`src/rtl/store_queue_if.sv`:
```
// Store queue handshake bundle: dispatch alloc, mem FU exec write, load
// forwarding lookup, ROB retire/flush and the dcache drain port.
// master = surrounding pipeline, slave = store_queue.
interface store_queue_if #(parameter int SQ_DEPTH = 8);
   localparam int IDX_W = $clog2(SQ_DEPTH);

   typedef struct packed {
      logic             valid;
      logic [31:0]      addr;
      logic [31:0]      data;
      logic [IDX_W-1:0] store_queue_idx;
   } exec_entry_t;

   logic             alloc_valid;
   logic [IDX_W-1:0] alloc_idx;
   logic             sq_full;
   exec_entry_t      exec_entry;
   logic             lookup_valid;
   logic [31:0]      lookup_addr;
   logic [IDX_W-1:0] lookup_sq_tail;
   logic             forward_valid;
   logic [31:0]      forward_data;
   logic             forward_stall;
   logic             retire_valid;
   logic             flush;
   logic             store_req;
   logic [31:0]      store_addr;
   logic [31:0]      store_data;
   logic             store_ack;

   modport master (
      output alloc_valid, exec_entry, lookup_valid, lookup_addr, lookup_sq_tail,
             retire_valid, flush, store_ack,
      input  alloc_idx, sq_full, forward_valid, forward_data, forward_stall,
             store_req, store_addr, store_data
   );

   modport slave (
      input  alloc_valid, exec_entry, lookup_valid, lookup_addr, lookup_sq_tail,
             retire_valid, flush, store_ack,
      output alloc_idx, sq_full, forward_valid, forward_data, forward_stall,
             store_req, store_addr, store_data
   );
endinterface

```
`src/rtl/store_queue.sv`:
```
// Circular store queue between dispatch/retire and the dcache.
// Optional store-to-load forwarding is built only when SQ_FORWARD_EN is
// defined; otherwise the forward_* outputs are tied 0.
//
// entry state | meaning
// E_FREE      | slot unused
// E_ALLOC     | dispatched, address/data not yet executed
// E_READY     | address/data captured, not yet retired
// E_COMMITTED | retired, waiting to drain to the dcache
module store_queue #(parameter int SQ_DEPTH = 8) (
   input logic          clock,
   input logic          reset,
   store_queue_if.slave sq
);
   localparam int IDX_W = $clog2(SQ_DEPTH);

   typedef enum logic [1:0] {E_FREE, E_ALLOC, E_READY, E_COMMITTED} entry_state_t;

   entry_state_t     st     [SQ_DEPTH];
   logic [29:0]      addr_q [SQ_DEPTH];
   logic [31:0]      data_q [SQ_DEPTH];
   logic [IDX_W-1:0] head, commit, tail;
   logic [IDX_W:0]   count;
   logic [IDX_W:0]   n_committed;
   logic             full, req, alloc_ok, retire_ok, ack_ok;
   logic [IDX_W-1:0] ex_idx;

   assign ex_idx    = sq.exec_entry.store_queue_idx;
   assign full      = (count == (IDX_W+1)'(SQ_DEPTH));
   assign req       = (st[head] == E_COMMITTED);
   assign alloc_ok  = sq.alloc_valid && !full && !sq.flush;
   assign retire_ok = sq.retire_valid && (st[commit] == E_READY);
   assign ack_ok    = sq.store_ack && req;

   assign sq.alloc_idx  = tail;
   assign sq.sq_full    = full;
   assign sq.store_req  = req;
   assign sq.store_addr = req ? {addr_q[head], 2'b00} : 32'h0;
   assign sq.store_data = req ? data_q[head] : 32'h0;

   // Number of committed entries; these are exactly the survivors of a flush.
   always_comb begin
      n_committed = '0;
      for (int i = 0; i < SQ_DEPTH; i++)
         if (st[i] == E_COMMITTED) n_committed = n_committed + 1'b1;
   end

   // Entry states, payload and pointers. Later assignments override earlier
   // ones, so flush freeing wins over a same-cycle exec write.
   always_ff @(posedge clock) begin
      if (reset) begin
         head   <= '0;
         commit <= '0;
         tail   <= '0;
         count  <= '0;
         for (int i = 0; i < SQ_DEPTH; i++) begin
            st[i]     <= E_FREE;
            addr_q[i] <= '0;
            data_q[i] <= '0;
         end
      end else begin
         if (sq.exec_entry.valid && st[ex_idx] == E_ALLOC) begin
            st[ex_idx]     <= E_READY;
            addr_q[ex_idx] <= sq.exec_entry.addr[31:2];
            data_q[ex_idx] <= sq.exec_entry.data;
         end
         if (retire_ok) st[commit] <= E_COMMITTED;
         if (ack_ok)    st[head]   <= E_FREE;
         if (alloc_ok)  st[tail]   <= E_ALLOC;
         if (sq.flush) begin
            for (int i = 0; i < SQ_DEPTH; i++)
               if ((st[i] == E_ALLOC || st[i] == E_READY) &&
                   !(retire_ok && IDX_W'(i) == commit))
                  st[i] <= E_FREE;
         end

         head   <= head + IDX_W'(ack_ok);
         commit <= commit + IDX_W'(retire_ok);
         if (sq.flush) begin
            tail  <= commit + IDX_W'(retire_ok);
            count <= n_committed + (IDX_W+1)'(retire_ok) - (IDX_W+1)'(ack_ok);
         end else begin
            tail  <= tail + IDX_W'(alloc_ok);
            count <= count + (IDX_W+1)'(alloc_ok) - (IDX_W+1)'(ack_ok);
         end
      end
   end

   // Retiring a store whose address/data never arrived means the ROB and
   // queue disagree; flag it in simulation, the retire itself is dropped.
   always_ff @(posedge clock) begin
      if (!reset && sq.retire_valid)
         assert (st[commit] == E_READY)
            else $error("store_queue: retire of non-READY entry %0d", commit);
   end

   logic unused_addr_lsb;
   assign unused_addr_lsb = ^sq.exec_entry.addr[1:0];

`ifdef SQ_FORWARD_EN
   logic [IDX_W-1:0] scan_len;
   logic [IDX_W-1:0] scan_slot;
   logic             fwd_hit, fwd_wait;
   logic [31:0]      fwd_word;

   assign scan_len = sq.lookup_sq_tail - head;

   // Walk oldest to youngest; a match clears any older pending ALLOC since
   // only unresolved stores younger than the match can alias the load.
   always_comb begin
      fwd_hit   = 1'b0;
      fwd_wait  = 1'b0;
      fwd_word  = '0;
      scan_slot = '0;
      for (int k = 0; k < SQ_DEPTH; k++) begin
         scan_slot = head + IDX_W'(k);
         if (IDX_W'(k) < scan_len) begin
            if ((st[scan_slot] == E_READY || st[scan_slot] == E_COMMITTED) &&
                addr_q[scan_slot] == sq.lookup_addr[31:2]) begin
               fwd_hit  = 1'b1;
               fwd_wait = 1'b0;
               fwd_word = data_q[scan_slot];
            end else if (st[scan_slot] == E_ALLOC) begin
               fwd_wait = 1'b1;
            end
         end
      end
   end

   assign sq.forward_stall = sq.lookup_valid && fwd_wait;
   assign sq.forward_valid = sq.lookup_valid && fwd_hit && !fwd_wait;
   assign sq.forward_data  = sq.forward_valid ? fwd_word : 32'h0;
`else
   logic unused_lookup;
   assign unused_lookup = ^{sq.lookup_valid, sq.lookup_addr, sq.lookup_sq_tail};

   assign sq.forward_valid = 1'b0;
   assign sq.forward_data  = 32'h0;
   assign sq.forward_stall = 1'b0;
`endif
endmodule

```
`src/flat_wrapper.sv`:
```
// flat-port wrapper written by rule: the top's interface ports become plain ports
module store_queue_flat 
#(parameter int SQ_DEPTH = 8)
  (clock, reset, sq_alloc_valid, sq_exec_entry, sq_lookup_valid, sq_lookup_addr, sq_lookup_sq_tail, sq_retire_valid, sq_flush, sq_store_ack, sq_alloc_idx, sq_sq_full, sq_forward_valid, sq_forward_data, sq_forward_stall, sq_store_req, sq_store_addr, sq_store_data);
  store_queue_if #(.SQ_DEPTH(SQ_DEPTH)) sq_i ();
  input logic clock;
  input logic reset;
  input wire logic [$bits(sq_i.alloc_valid)-1:0] sq_alloc_valid;
  input wire logic [$bits(sq_i.exec_entry)-1:0] sq_exec_entry;
  input wire logic [$bits(sq_i.lookup_valid)-1:0] sq_lookup_valid;
  input wire logic [$bits(sq_i.lookup_addr)-1:0] sq_lookup_addr;
  input wire logic [$bits(sq_i.lookup_sq_tail)-1:0] sq_lookup_sq_tail;
  input wire logic [$bits(sq_i.retire_valid)-1:0] sq_retire_valid;
  input wire logic [$bits(sq_i.flush)-1:0] sq_flush;
  input wire logic [$bits(sq_i.store_ack)-1:0] sq_store_ack;
  output wire logic [$bits(sq_i.alloc_idx)-1:0] sq_alloc_idx;
  output wire logic [$bits(sq_i.sq_full)-1:0] sq_sq_full;
  output wire logic [$bits(sq_i.forward_valid)-1:0] sq_forward_valid;
  output wire logic [$bits(sq_i.forward_data)-1:0] sq_forward_data;
  output wire logic [$bits(sq_i.forward_stall)-1:0] sq_forward_stall;
  output wire logic [$bits(sq_i.store_req)-1:0] sq_store_req;
  output wire logic [$bits(sq_i.store_addr)-1:0] sq_store_addr;
  output wire logic [$bits(sq_i.store_data)-1:0] sq_store_data;
  assign sq_i.alloc_valid = sq_alloc_valid;
  assign sq_i.exec_entry = sq_exec_entry;
  assign sq_i.lookup_valid = sq_lookup_valid;
  assign sq_i.lookup_addr = sq_lookup_addr;
  assign sq_i.lookup_sq_tail = sq_lookup_sq_tail;
  assign sq_i.retire_valid = sq_retire_valid;
  assign sq_i.flush = sq_flush;
  assign sq_i.store_ack = sq_store_ack;
  assign sq_alloc_idx = sq_i.alloc_idx;
  assign sq_sq_full = sq_i.sq_full;
  assign sq_forward_valid = sq_i.forward_valid;
  assign sq_forward_data = sq_i.forward_data;
  assign sq_forward_stall = sq_i.forward_stall;
  assign sq_store_req = sq_i.store_req;
  assign sq_store_addr = sq_i.store_addr;
  assign sq_store_data = sq_i.store_data;
  store_queue #(.SQ_DEPTH(SQ_DEPTH)) u_core (.clock(clock), .reset(reset), .sq(sq_i));
endmodule
```
`config.mk`:
```
export PLATFORM = asap7
export DESIGN_NAME = store_queue_flat
export DESIGN_NICKNAME = d
export VERILOG_FILES = /design/src/rtl/store_queue_if.sv /design/src/rtl/store_queue.sv /design/src/flat_wrapper.sv
export SDC_FILE = /design/constraint.sdc
export NUM_CORES = 1
export LEC_CHECK = 0
export BUFFER_PORTS_ARGS = -buffer_cell BUFx2_ASAP7_75t_R
export CORE_MARGIN = 3
export CORE_UTILIZATION = 25
export CORNER = TC
export CTS_CLUSTER_SIZE = 8
export DETAILED_ROUTE_END_ITERATION = 10
export GPL_TIMING_DRIVEN = 0
export HOLD_SLACK_MARGIN = 8.0
export PLACE_DENSITY = 0.45
export SETUP_SLACK_MARGIN = 15.0
export SYNTH_ARGS = -nofsm -noshare
export SYNTH_HDL_FRONTEND = slang
export SYNTH_SLANG_ARGS = --single-unit
export TNS_END_PERCENT = 100
```
`constraint.sdc`:
```
# times in ps, capacitances in fF
create_clock -name clock -period 810 [get_ports clock]
set_input_delay 121.5 -clock clock [delete_from_list [all_inputs] [get_ports clock]]
set_output_delay 121.5 -clock clock [all_outputs]
set_load 5 [all_outputs]
```
Word-level counts from Yosys, hierarchy flattened. Memories as Yosys holds them, arrays and structs flattened. A register that Yosys moved wholly into a read port is not among the register bits. Index checks and enable logic that the tools add are counted. Widths: inputs -> output; s select.

Word-level logic and storage cells: 262. Bits of input ports: 110. Output and inout bits: 103. Memories: 3. Register bits after elaboration: 13. Memory bits (writable): 512.

Memory list: u_core.data_q (depth 8, width 32, rd ports 1, clocked after memory_dff 1, write ports 8, line store_queue.sv:21) `logic [31:0] data_q [SQ_DEPTH];`; u_core.addr_q (depth 8, width 30, rd ports 1, clocked after memory_dff 1, write ports 8, line store_queue.sv:20) `logic [29:0] addr_q [SQ_DEPTH];`; u_core.st (depth 8, width 2, rd ports 11, clocked after memory_dff 2, write ports 11, line store_queue.sv:19) `entry_state_t st [SQ_DEPTH];`.

Add/subtract/negate cells: 14. Multiplexer cells: 79. Reductions and logical operators: 43. Bitwise operators: 65. Equality and inequality tests: 54.

Operators with widths (number): $mux 32 (3); $mux 1 (50); $eq 3x3->1 const B (16); $and 1x1->1 (38); $eq 2x2->1 const B (18); $mux 4 (8); $reduce_or 32->1 (1); $mux 30 (1); $reduce_or 30->1 (1); $add 4x1->4 const B (6); $mux 3 (8); $logic_and 1x1->1 (21); $not 1->1 (19); $eq 2x1->1 const B (9); $mux 2 (9); $eq 3x3->1 const A (4); $logic_not 1->1 (10); $add 3x1->3 (3); $eq 3x3->1 (3); $add 4x1->4 (2); $logic_or 1x1->1 (8); $or 1x1->1 (8); $sub 4x1->4 (2); $eq 2x3->1 const A (2); 5 further kinds (5).

Logic depth before layout (Yosys ltp). Gate-level depths: netlist of the first run.

Depth after elaboration: 20. Gate-level depth with buffers: 13. Depth with buffers taken out: 13.

Worst setup path before layout of the first run. No wires, ideal clock.

Kind: reg2reg. Start point: mem u_core.st[1][0] in the netlist's numbering. End point: reg u_core.count[3]. Slack: 301.0 ps. Arrival time: 489.3 ps. Required time: 790.3 ps. Cell stages (with the launch flop): 12. Buffers on the path: 0. Cell sequence: DFFHQNx1 > OR2x2 > XNOR2x2 > XNOR2x2 > FAx1 > OR3x1 > FAx1 > XNOR2x2 > FAx1 > OR5x1 > NOR2x1 > AO21x1.

RTL lines: start, declared (line store_queue.sv:19); end signal, assigned (line store_queue.sv:81) `count <= n_committed + (IDX_W+1)'(retire_ok) - (IDX_W+1)'(ack_ok);`; end signal, assigned (line store_queue.sv:84) `count <= count + (IDX_W+1)'(alloc_ok) - (IDX_W+1)'(ack_ok);`; end, declared (line store_queue.sv:23) `logic [IDX_W:0] count;`.

==> metrics.yaml, run 1 <==
status: "complete, no violations"
relSlewSlack: 0.652
final_antenna_net_count: 0
hold_viol_final: 0
rsz0062_at_grt: "false"
n_antenna_cell: 0
startpoint_type: "flip-flop"
hp-class: "input port to flip-flop"
root_buffer: "BUFx8"
areaGrowthSynthToFinish_pct: 12.1
final_util: 0.283
grt_pass1_vias: 25200
clock_latency_ps: 104
netlist_area_sq_um: 381
tightest_slew_ps: 111
ys_seq_elements: 525
cts_buffers: 75
layout_setup_ws_ps: 169
m3_wirelength_um: 6840
die_y_um: 45.0
cp_slowest_stage_delay_ps: 60
clkSinkCount: 525
wl_um: 14800
routed.top_layer: "M6"
cts_hold_buf: 0
p_per_area_mw_per_mm2: 4400
fp-row-count: 143
reg2reg_depth: 11
n_fill_cell: 6733
grtUsageTotal: 0.0847
slowest_stage: "OA211x2"
cts_setup_buffers: 0
ir_drop_mv: 1.70
dieWidth_um: 45.0
ys_types: 41
wl_per_cell_um: 4.36
fmax_mhz: 1560
core_sq_mm: 0.00151
finalMaxSlewViolations: 0
syn_inst: 2797
dr.pass1.iters: 4
r2r_setup_slack_ps: 257
fin_nets: 3158
hold_depth: 2
hold_start: "sq_exec_entry[43]"
grt_pass1_wl_um: 19600
worst_ep_required_time_ps: 689
post_cts_resized: 0
start_util: 0.253
min_to: "u_core.addr_q[0][6]"
path_buf_inv: 6
reg2reg_from: "u_core.st[1][0]"
clockBufferDepth: 3
setup-violations-final: 0
wl_m2_um: 6060
path_cells: "BUFx2 -> INVx1 -> BUFx2 -> OAI21x1 -> AO22x1 -> OR2x2 -> BUFx2 -> BUFx2 -> OA211x2 -> BUFx2"
io_buffer_count: 135
post_synth.cell_area_avg_sq_um: 0.136
cp_top_family: "buffers and inverters"
drive_gt1_frac: 0.365
htreeDepth: 3
critical_path_class: "flip-flop to primary output"
post-route-drc-count: 0
leakagePower_nw: 462
gp_congestion: 0.596
r2r-end: "u_core.count[1]"
grt_max_degree: 11
cp-end-kind: "primary output"
path_clk_slew_ps: 11
seq_area_frac_synth: 0.402
boundaryPins: 213
m4_length_um: 1420
cts_tree: "built"
viasPerCell: 8.79
dp_hpwl_um: 10900
dr.first_iter.drc_count: 585
vias: 29900
arrival_ps: 520
grt_overflow: 0
place_ws_ps: 260
period_minus_slack_ps: 641
crit_top_cell: "BUFx2"
skew_ps: 11.1
post-route-period-util: 0.792
yosysWarnings: 1
finalSetupTns_ps: 0
cap_violations: 0
dieArea_sq_mm: 0.00203
cp_max_fo: 10
-- synth_stat cells, drive strengths merged --
cell | instances | area share
OAI22 | 34 | 0.013
NAND2 | 94 | 0.022
FA | 4 | 0.0021
AO22 | 1 | 0.00034
OAI21 | 530 | 0.16
DFFHQN | 525 | 0.40
AOI211 | 4 | 0.0018
XOR2 | 11 | 0.0046
AND4 | 11 | 0.0030
OR3 | 287 | 0.066
INV | 121 | 0.014
OA22 | 15 | 0.0057
AOI21 | 16 | 0.0049
OR4 | 17 | 0.0046
AO221 | 4 | 0.0015
OA21 | 239 | 0.064
MAJ | 2 | 0.00069
AND3 | 48 | 0.011
NOR2 | 40 | 0.0092
OR2 | 42 | 0.0097
NOR3 | 3 | 0.0013
XNOR2 | 13 | 0.0055
NAND3 | 11 | 0.0070
AO211 | 1 | 0.00061
AND2 | 110 | 0.025
AOI221 | 2 | 0.0011
AO33 | 1 | 0.00038
TIELO | 1 | 0.00011
BUF | 310 | 0.064
OA222 | 69 | 0.032
OA211 | 74 | 0.023
OR5 | 6 | 0.0018
AO21 | 144 | 0.033
AO32 | 7 | 0.0021
-- through the flow --
stage / hold slack, ps / cells / total power [mW] / area (sq um)
floorplan: 60.4 / 2832 / 0.885 / 382
global placement: 61.4 / 3325 / 0.915 / 402
detailed placement: 61.6 / 3325 / 0.915 / 402
CTS: 38.0 / 3406 / 1.88 / 427
global route: 40.4 / 3406 / 1.91 / 427
finish: 50.1 / 3406 / 1.88 / 427
-- worst max path at each step --
stage                                from                end  cells after the start
after global placement    u_core.st[1][1]    u_core.count[1]                     11
after detailed placement  u_core.st[1][0]    u_core.count[1]                     11
final                      u_core.head[1]  sq_store_addr[21]                     10
after floorplan           u_core.st[1][0]    u_core.count[3]                     11
after global routing       u_core.head[1]  sq_store_addr[21]                     10
after CTS                  u_core.head[1]  sq_store_addr[21]                     10
-- logic make-up (layout without fill, tap and decap cells) --
logic type,after synthesis,after routing,synth area share
flip-flops,525,525,0.402
other,1,36,0.000115
adder cells (fa/ha/maj),6,6,0.00284
AO/OA/AOI/OAI,1141,1141,0.346
XOR/XNOR,24,24,0.0101
AND/OR/NAND/NOR,669,669,0.161
buffers and inverters,431,647,0.0783
-- power by group --
part / total [mW] / leakage (nW) / internal [mW] / switching, mW
Combinational: 0.102 / 309 / 0.0317 / 0.0702
Clock: 0.978 / 38.5 / 0.629 / 0.349
Sequential: 0.796 / 115 / 0.791 / 0.00561
-- cells in the final DEF, fill, tap and decap left out, drive strengths merged, types with 6 or more instances in the layout --
| cell type | count |
|---|---|
| OAI21 | 530 |
| DFFHQN | 525 |
| BUF | 525 |
| OR3 | 287 |
| OA21 | 239 |
| AO21 | 144 |
| INV | 122 |
| AND2 | 110 |
| NAND2 | 94 |
| OA211 | 74 |
| OA222 | 69 |
| AND3 | 48 |
| OR2 | 42 |
| NOR2 | 40 |
| TIELO | 36 |
| OAI22 | 34 |
| OR4 | 17 |
| AOI21 | 16 |
| OA22 | 15 |
| XNOR2 | 13 |
| XOR2 | 11 |
| AND4 | 11 |
| NAND3 | 11 |
| AO32 | 7 |
| OR5 | 6 |
-- cell type report --
type	instances	area (sq um)	share of cell area
multi-input cells	1840	198	0.463
flip-flops and latches	525	153	0.359
plain buffers	310	24.5	0.0573
clock buffers	80	24.2	0.0568
well taps	358	10.4	0.0245
repair buffers	135	9.84	0.0231
inverters	121	5.32	0.0125
tie cells	36	1.57	0.00369
clock inverters	1	0.146	0.000342
-- flip-flops by register name, summed over array words and instances, names as in the netlist --
register,cells
u_core.data_q,256
u_core.count,4
u_core.head,3
u_core.addr_q,240
u_core.st,16
u_core.commit,3
u_core.sq.alloc_idx,3
-- routing by layer --
layer | track usage | vias to the layer above
M3 | 0.165 | 1832
M7 | 0 | -
M6 | 0 | 0
M2 | 0.196 | 17500
M4 | 0.0302 | 274
M5 | 0.0222 | 2
M1 | - | 10300
Power figures use the tool's default switching activity.
==> run 2: changes to the inputs <==
--- a/config.mk
+++ b/config.mk
@@ -5,6 +5,7 @@
 export SDC_FILE = /design/constraint.sdc
 export NUM_CORES = 1
 export LEC_CHECK = 0
+export ABC_AREA = 1
 export BUFFER_PORTS_ARGS = -buffer_cell BUFx2_ASAP7_75t_R
 export CORE_MARGIN = 3
 export CORE_UTILIZATION = 25
@@ -13,7 +14,7 @@
 export DETAILED_ROUTE_END_ITERATION = 10
 export GPL_TIMING_DRIVEN = 0
 export HOLD_SLACK_MARGIN = 8.0
-export PLACE_DENSITY = 0.45
+export PLACE_DENSITY = 0.46
 export SETUP_SLACK_MARGIN = 15.0
 export SYNTH_ARGS = -nofsm -noshare
 export SYNTH_HDL_FRONTEND = slang
==> constraint.sdc (replaced) <==
# times in ps, capacitances in fF
create_clock -name clock -period 548 [get_ports clock]
set_input_delay 82.2 -clock clock [delete_from_list [all_inputs] [get_ports clock]]
set_output_delay 82.2 -clock clock [all_outputs]
set_load 5 [all_outputs]
==> run 2 against run 1 <==
Against the previous run: utilization is 0.99 points higher; clock-buffer cell count fell by 2; sequential share of layout area rose by 2.4 points; synthesized cell count decreased by 5.3%; largest cell class is now registers.
==> metrics.yaml, run 2 <==
status: "complete, no violations"
final_common_cell: "INVx1"
largestRegisters: "u_core.data_q: 256 flops, u_core.addr_q: 240 flops, u_core.st: 16 flops"
place_area_sq_um: 367  # -8.8%
synth_area_leaders: "DFFHQNx1 44%, AO32x1 17%, AO22x1 9.5%"
reg2reg_depth: 15  # +4
grt_overflow: 0  # unchanged
cap_violations: 0  # unchanged
viasPerCell: 8.46  # -3.7%
yosysWarnings: 1  # unchanged
startpoint_type: "flip-flop"
htreeDepth: 3  # unchanged
root_buffer: "BUFx8"
p_per_area_mw_per_mm2: 6760  # +54%
start_util: 0.253  # +0.000466
grt_max_degree: 11  # unchanged
arrival_ps: 443  # -77 ps
hold_viol_final: 0  # unchanged
rsz0062_at_grt: "true"
cts_tree: "built"
fin_hold_ws_ps: 15.0  # -35.1 ps
clkSinkCount: 525  # unchanged
io_buffer_count: 135  # unchanged
finalSetupTns_ps: 0  # unchanged
clockBufferDepth: 3  # unchanged
regMostFlops: "u_core.data_q"
tightest_slew_ps: 139  # +27.4 ps
relSlewSlack: 0.567  # -0.0857
skew_ps: 10.9  # -0.196 ps
dieArea_sq_mm: 0.00186  # -8.0%
p_total_mw: 2.71  # +44%
areaGrowthSynthToFinish_pct: 15.9
leakagePower_nw: 395  # -14%
drive_gt1_frac: 0.280  # -0.0853
ys_types: 38  # -7.3%
netlist_area_sq_um: 346  # -9.2%
setup-violations-final: 0  # unchanged
fmax_mhz: 1910
final_antenna_net_count: 0  # unchanged
post-route-drc-count: 0  # unchanged
grt_pass1_vias: 23400  # -7.0%
largest_reg_flops: 256  # unchanged
synth.top_cells.by_count: "563 x INVx1, 525 x DFFHQNx1, 497 x AO32x1"
ys_seq_elements: 525  # unchanged
period_minus_slack_ps: 525
async_flop_share: 0  # unchanged
clock_latency_ps: 103  # about the same
dp_hpwl_um: 8930  # -18%
dr.first_iter.drc_count: 572  # -2.2%
synth_top_area_share: 0.443  # +0.0408
post-route-period-util: 0.958
finalMaxSlewViolations: 0  # unchanged
design_area_sq_um: 400  # -6.2%
cp_max_fo: 8  # -2
path_clk_slew_ps: 11  # about the same
mostFrequentLayoutCells: "562 x INVx1, 524 x DFFHQNx1, 497 x AO32x1"
core_sq_mm: 0.00136  # -9.4%
critical_path_class: "flip-flop to primary output"
wl_um: 12500  # -16%
seq_area_frac_synth: 0.443  # +0.0408
fin_nets: 3063  # -3.0%
ir_drop_mv: 2.87  # +69%
worst_ep_required_time_ps: 466  # -223 ps
cts_buffers: 75  # unchanged
die_y_um: 43.2  # -4.1%
gp_congestion: 0.584  # -1.9%
cp-end-kind: "primary output"
hold_depth: 2  # unchanged
synth_top_cell_by_area: "DFFHQNx1"
wl_per_cell_um: 3.79  # -13%
synth.most_common_cell: "INVx1"
fp-row-count: 136  # -4.9%
hp-class: "input port to flip-flop"
n_antenna_cell: 0  # unchanged
syn_inst: 2649  # -5.3%
dieWidth_um: 43.2  # -4.1%
final_cells: 3296  # -3.2%
n_fill_cell: 6266  # -6.9%
boundaryPins: 213  # unchanged
grt_pass1_wl_um: 17000  # -13%
synth_flop_cell: "DFFHQNx1"
post_synth.cell_area_avg_sq_um: 0.130  # -4.1%
dr.pass1.iters: 5  # +1
vias: 27900  # -6.8%
grtUsageTotal: 0.0774  # -0.00736
place_inst: 3160  # -5.0%
## run 2: worst max-delay path, stage by stage (launching register included)
cell and delay (ps):
DFFHQNx1 51, BUFx12 33, NAND2x2 15, INVx3 11
BUFx12f 19, AOI22x1 20, NAND2x2 14, NAND2x1 14
NOR2x1 22, NOR2x2 24, INVx6 22, BUFx12f 30
OA21x2 24, BUFx6f 23
## run 2: final cells by class
| type | instances | area (sq um) | share of cell area |
|---|---|---|---|
| clock inverters | 5 | 1.20 | 0.00299 |
| multi-input cells | 1263 | 145 | 0.363 |
| repair inverters | 1 | 0.146 | 0.000364 |
| plain buffers | 287 | 23.2 | 0.0578 |
| clock buffers | 78 | 23.6 | 0.0589 |
| flip-flops and latches | 525 | 153 | 0.382 |
| repair buffers | 187 | 16.8 | 0.0419 |
| inverters | 573 | 25.5 | 0.0637 |
| well taps | 341 | 9.94 | 0.0248 |
| tie cells | 36 | 1.57 | 0.00393 |
## run 2: cell families (layout without fill, tap and decap cells)
| logic type | count (synthesis) | after routing | synth area share |
|---|---|---|---|
| flops | 525 | 525 | 0.443 |
| simple gates | 211 | 211 | 0.0598 |
| compound gates | 1034 | 1034 | 0.351 |
| other cells | 1 | 36 | 0.000127 |
| buf+inv | 860 | 1131 | 0.137 |
| xor+xnor | 14 | 14 | 0.00654 |
| fa+ha+maj | 4 | 4 | 0.00236 |
## run 2: timing repair
action,in CTS,in global routing
endpoints found under the hold margin,79,0
pin swaps,9,7
gates cloned,5,0
hold buffers,24,0
setup buffers,19,5
setup endpoints to repair,66,62
gates resized for setup,76,72
## run 2: power by group
part           leakage [nW]  internal (mW)  switching [mW]
Combinational           242         0.0326          0.0880
Sequential              115           1.15         0.00176
Clock                  38.4          0.913           0.517
## run 2: path summary, 6_finish.rpt
check / slack (ps) / to / start
worst max register to register: 32 / u_core.count[3] / u_core.st[0][0]
worst max-delay path: 23 / sq_store_data[24] / u_core.head[0]
worst min-delay path: 15 / u_core.data_q[0][18] / sq_exec_entry[21]
worst min register to register: 62 / u_core.data_q[6][7] / u_core.data_q[6][7]
## run 2: routing by layer
| layer | GRT usage | share of wire | vias to the layer above | wire [um] |
|---|---|---|---|---|
| M1 | - | - | 10000 | - |
| M2 | 0.182 | 0.41 | 16100 | 5180 |
| M3 | 0.149 | 0.46 | 1559 | 5720 |
| M4 | 0.0249 | 0.089 | 228 | 1110 |
| M5 | 0.0215 | 0.040 | 4 | 495 |
| M6 | 0 | 0.000080 | 2 | 1 |
| M7 | 0 | 0 | - | 0 |
## run 2: through the flow
step                utilization  setup WS [ps]
global route              0.293           6.01
finish                    0.293           23.2
CTS                       0.292           13.7
floorplan                     -           21.8
detailed placement        0.269          -29.2
global placement          0.269          -23.9
==> run 3: changes to the inputs <==
--- a/config.mk
+++ b/config.mk
@@ -6,15 +6,15 @@
 export NUM_CORES = 1
 export LEC_CHECK = 0
 export ABC_AREA = 1
-export BUFFER_PORTS_ARGS = -buffer_cell BUFx2_ASAP7_75t_R
 export CORE_MARGIN = 3
-export CORE_UTILIZATION = 25
+export CORE_UTILIZATION = 40
 export CORNER = TC
 export CTS_CLUSTER_SIZE = 8
 export DETAILED_ROUTE_END_ITERATION = 10
+export DONT_BUFFER_PORTS = 1
 export GPL_TIMING_DRIVEN = 0
 export HOLD_SLACK_MARGIN = 8.0
-export PLACE_DENSITY = 0.46
+export PLACE_DENSITY = 0.6
 export SETUP_SLACK_MARGIN = 15.0
 export SYNTH_ARGS = -nofsm -noshare
 export SYNTH_HDL_FRONTEND = slang
==> constraint.sdc (replaced) <==
# times in ps, capacitances in fF
create_clock -name clock -period 495 [get_ports clock]
set_input_delay 74.25 -clock clock [delete_from_list [all_inputs] [get_ports clock]]
set_output_delay 74.25 -clock clock [all_outputs]
set_load 5 [all_outputs]
==> run 3 against run 2 <==
Against the previous run: the flow now finishes with violations (negative setup slack); first-iteration DRC count up 19%; sequential cell count unchanged; combinational power up 12%; critical path type is now flip-flop to flip-flop.
==> metrics.yaml, run 3 (synthesis gave the netlist of run 2 again) <==
htreeDepth: 3  # unchanged
design_area_sq_um: 400  # -0.14%
ff_latch_area_sq_um: 153  # unchanged
drive_gt1_frac: 0.290  # +0.00977
grt_overflow: 0  # unchanged
fin_nets: 3098  # +1.1%
cts_tree: "built"
root_buffer: "BUFx8"
grt_max_degree: 12  # +1
rsz0062_at_grt: "true"
dr.first_iter.drc_count: 680  # +19%
dr.pass1.iters: 4  # -1
fin_hold_ws_ps: 12.4  # -2.53 ps
path_clk_slew_ps: 10  # about the same
boundaryPins: 213  # unchanged
hp-class: "input port to flip-flop"
dieArea_sq_mm: 0.00125  # -33%
cp_max_fo: 3  # -5
combPwrFrac: 0.045  # about the same
cp-end-kind: "flip-flop"
wl_m2_um: 3830  # -26%
place_area_sq_um: 355  # -3.2%
viasPerCell: 8.78  # +3.8%
grtUsageTotal: 0.103  # +0.0252
worst_ep_required_time_ps: 578  # +112 ps
relSlewSlack: 0.584  # +0.0170
cap_violations: 0  # unchanged
grt_pass1_wl_um: 15700  # -7.3%
n_antenna_cell: 0  # unchanged
dp_hpwl_um: 8030  # -10%
die_y_um: 35.4  # -18%
m3_wirelength_um: 5310  # -7.2%
critical_path_class: "flip-flop to flip-flop"
finalSetupTns_ps: -3.94  # -3.94 ps
regMostFlops: "u_core.data_q"
finalMaxSlewViolations: 0  # unchanged
internal_power_mw: 2.32  # +11%
vias: 28600  # +2.6%
multi_input_area_sq_um: 146  # +0.13%
hold_viol_final: 0  # unchanged
grt_pass1_vias: 24800  # +6.0%
post-route-drc-count: 0  # unchanged
seq_power_share: 0.426  # about the same
period_minus_slack_ps: 498
startpoint_type: "flip-flop"
leakagePower_nw: 392  # -0.93%
io_buffer_count: 0  # -100%
p_switching_mw: 0.677  # +12%
p_per_area_mw_per_mm2: 7510  # +11%
wl_um: 11200  # -10%
mostFrequentLayoutCells: "561 x INVx1, 524 x DFFHQNx1, 497 x AO32x1"
final_util: 0.472  # +0.178
fmax_mhz: 2010
clockBufferDepth: 3  # unchanged
layout_setup_ws_ps: -3.05  # -26.2 ps
swShare: 0.226  # +0.00148
start_util: 0.408  # +0.155
p_clk_frac: 0.529  # about the same
n_fill_cell: 4229  # -33%
arrival_ps: 581  # +138 ps
skew_ps: 11.9  # +1.05 ps
dieWidth_um: 35.4  # -18%
ir_drop_mv: 3.83  # +34%
final_common_cell: "INVx1"
status: "complete, but fails checks"
gp_congestion: 0.600  # +2.7%
m4_length_um: 1660  # +49%
core_sq_um: 847  # -38%
wl_per_cell_um: 3.45  # -9.0%
clkSinkCount: 525  # unchanged
tightest_slew_ps: 133  # -5.44 ps
largestRegisters: "u_core.data_q: 256 flops, u_core.addr_q: 240 flops, u_core.st: 16 flops"
final_antenna_net_count: 0  # unchanged
post-route-period-util: 1.01
areaGrowthSynthToFinish_pct: 15.7
violations: "negative setup slack"
place_ws_ps: -65.9  # -36.7 ps
largest_reg_flops: 256  # unchanged
clock_latency_ps: 104  # about the same
setup-violations-final: 2  # +2
cts_buffers: 75  # unchanged
fp-row-count: 107  # -21%
-- run 3: changes by cell type in the layout (fill, tap and decap cells not counted), sizes merged --
cell,before,now
BUF,552,586
INV,577,575
CKINVDC,2,5
-- run 3: final cells by class --
| class | instances | share of cell area |
|---|---|---|
| plain buffers | 287 | 0.0581 |
| tie cells | 36 | 0.00394 |
| clock inverters | 6 | 0.00584 |
| repair inverters | 1 | 0.000292 |
| clock buffers | 77 | 0.0582 |
| flip-flops and latches | 525 | 0.383 |
| well taps | 268 | 0.0195 |
| multi-input cells | 1263 | 0.364 |
| repair buffers | 222 | 0.0432 |
| inverters | 573 | 0.0638 |
-- run 3: metal layers --
metal	vias up	part of all wire	global-route usage
M1	10100	-	-
M7	-	0	0
M2	15700	0.34	0.218
M5	7	0.040	0.0254
M6	0	0.00071	0.0000968
M3	2461	0.47	0.207
M4	354	0.15	0.0469
-- run 3: final timing paths --
check                             from              endpoint  slack (ps)  cells past startpoint
hold reg to reg   u_core.addr_q[2][17]  u_core.addr_q[2][17]          62                      2
setup reg to reg       u_core.st[1][1]       u_core.count[3]          -3                     14
setup / recovery       u_core.st[1][1]       u_core.count[3]          -3                     14
hold / removal       sq_exec_entry[42]   u_core.addr_q[0][5]          12                      2
-- run 3: power groups by stage --
stage / clock, mW / combinational [mW] / sequential, mW
2_1_floorplan: 0 / 0.0733 / 1.31
5_1_grt: 1.64 / 0.140 / 1.28
6_report: 1.59 / 0.135 / 1.28
3_5_place_dp: 0 / 0.0962 / 1.31
4_1_cts: 1.59 / 0.132 / 1.28
3_3_place_gp: 0 / 0.0954 / 1.31
-- run 3: repair_timing --
action,CTS,global route
endpoints found under the hold margin,504,0
pin swaps,17,12
resized for setup,67,6
gates cloned,5,1
endpoints found under the setup margin,67,65
setup buffers,31,3
hold buffers,183,0
-- run 3: metrics by stage --
step | std cells | power, mW
6_report | 3258 | 3.00
5_1_grt | 3258 | 3.06
4_1_cts | 3254 | 3.00
3_5_place_dp | 2952 | 1.40
3_3_place_gp | 2952 | 1.40
2_1_floorplan | 2684 | 1.38
-- run 3: worst max-delay path: stages (launching register included) --
cell and delay, ps:
DFFHQNx1 64, NOR2x2 21, XOR2x2 37, XOR2x2 29
FAx1 51, INVx1 20, XOR2x2 32, XOR2x2 36
XNOR2x2 38, XNOR2x2 32, AND2x4 22, FAx1 20
OR2x2 29, OR3x1 32, AOI21x1 13
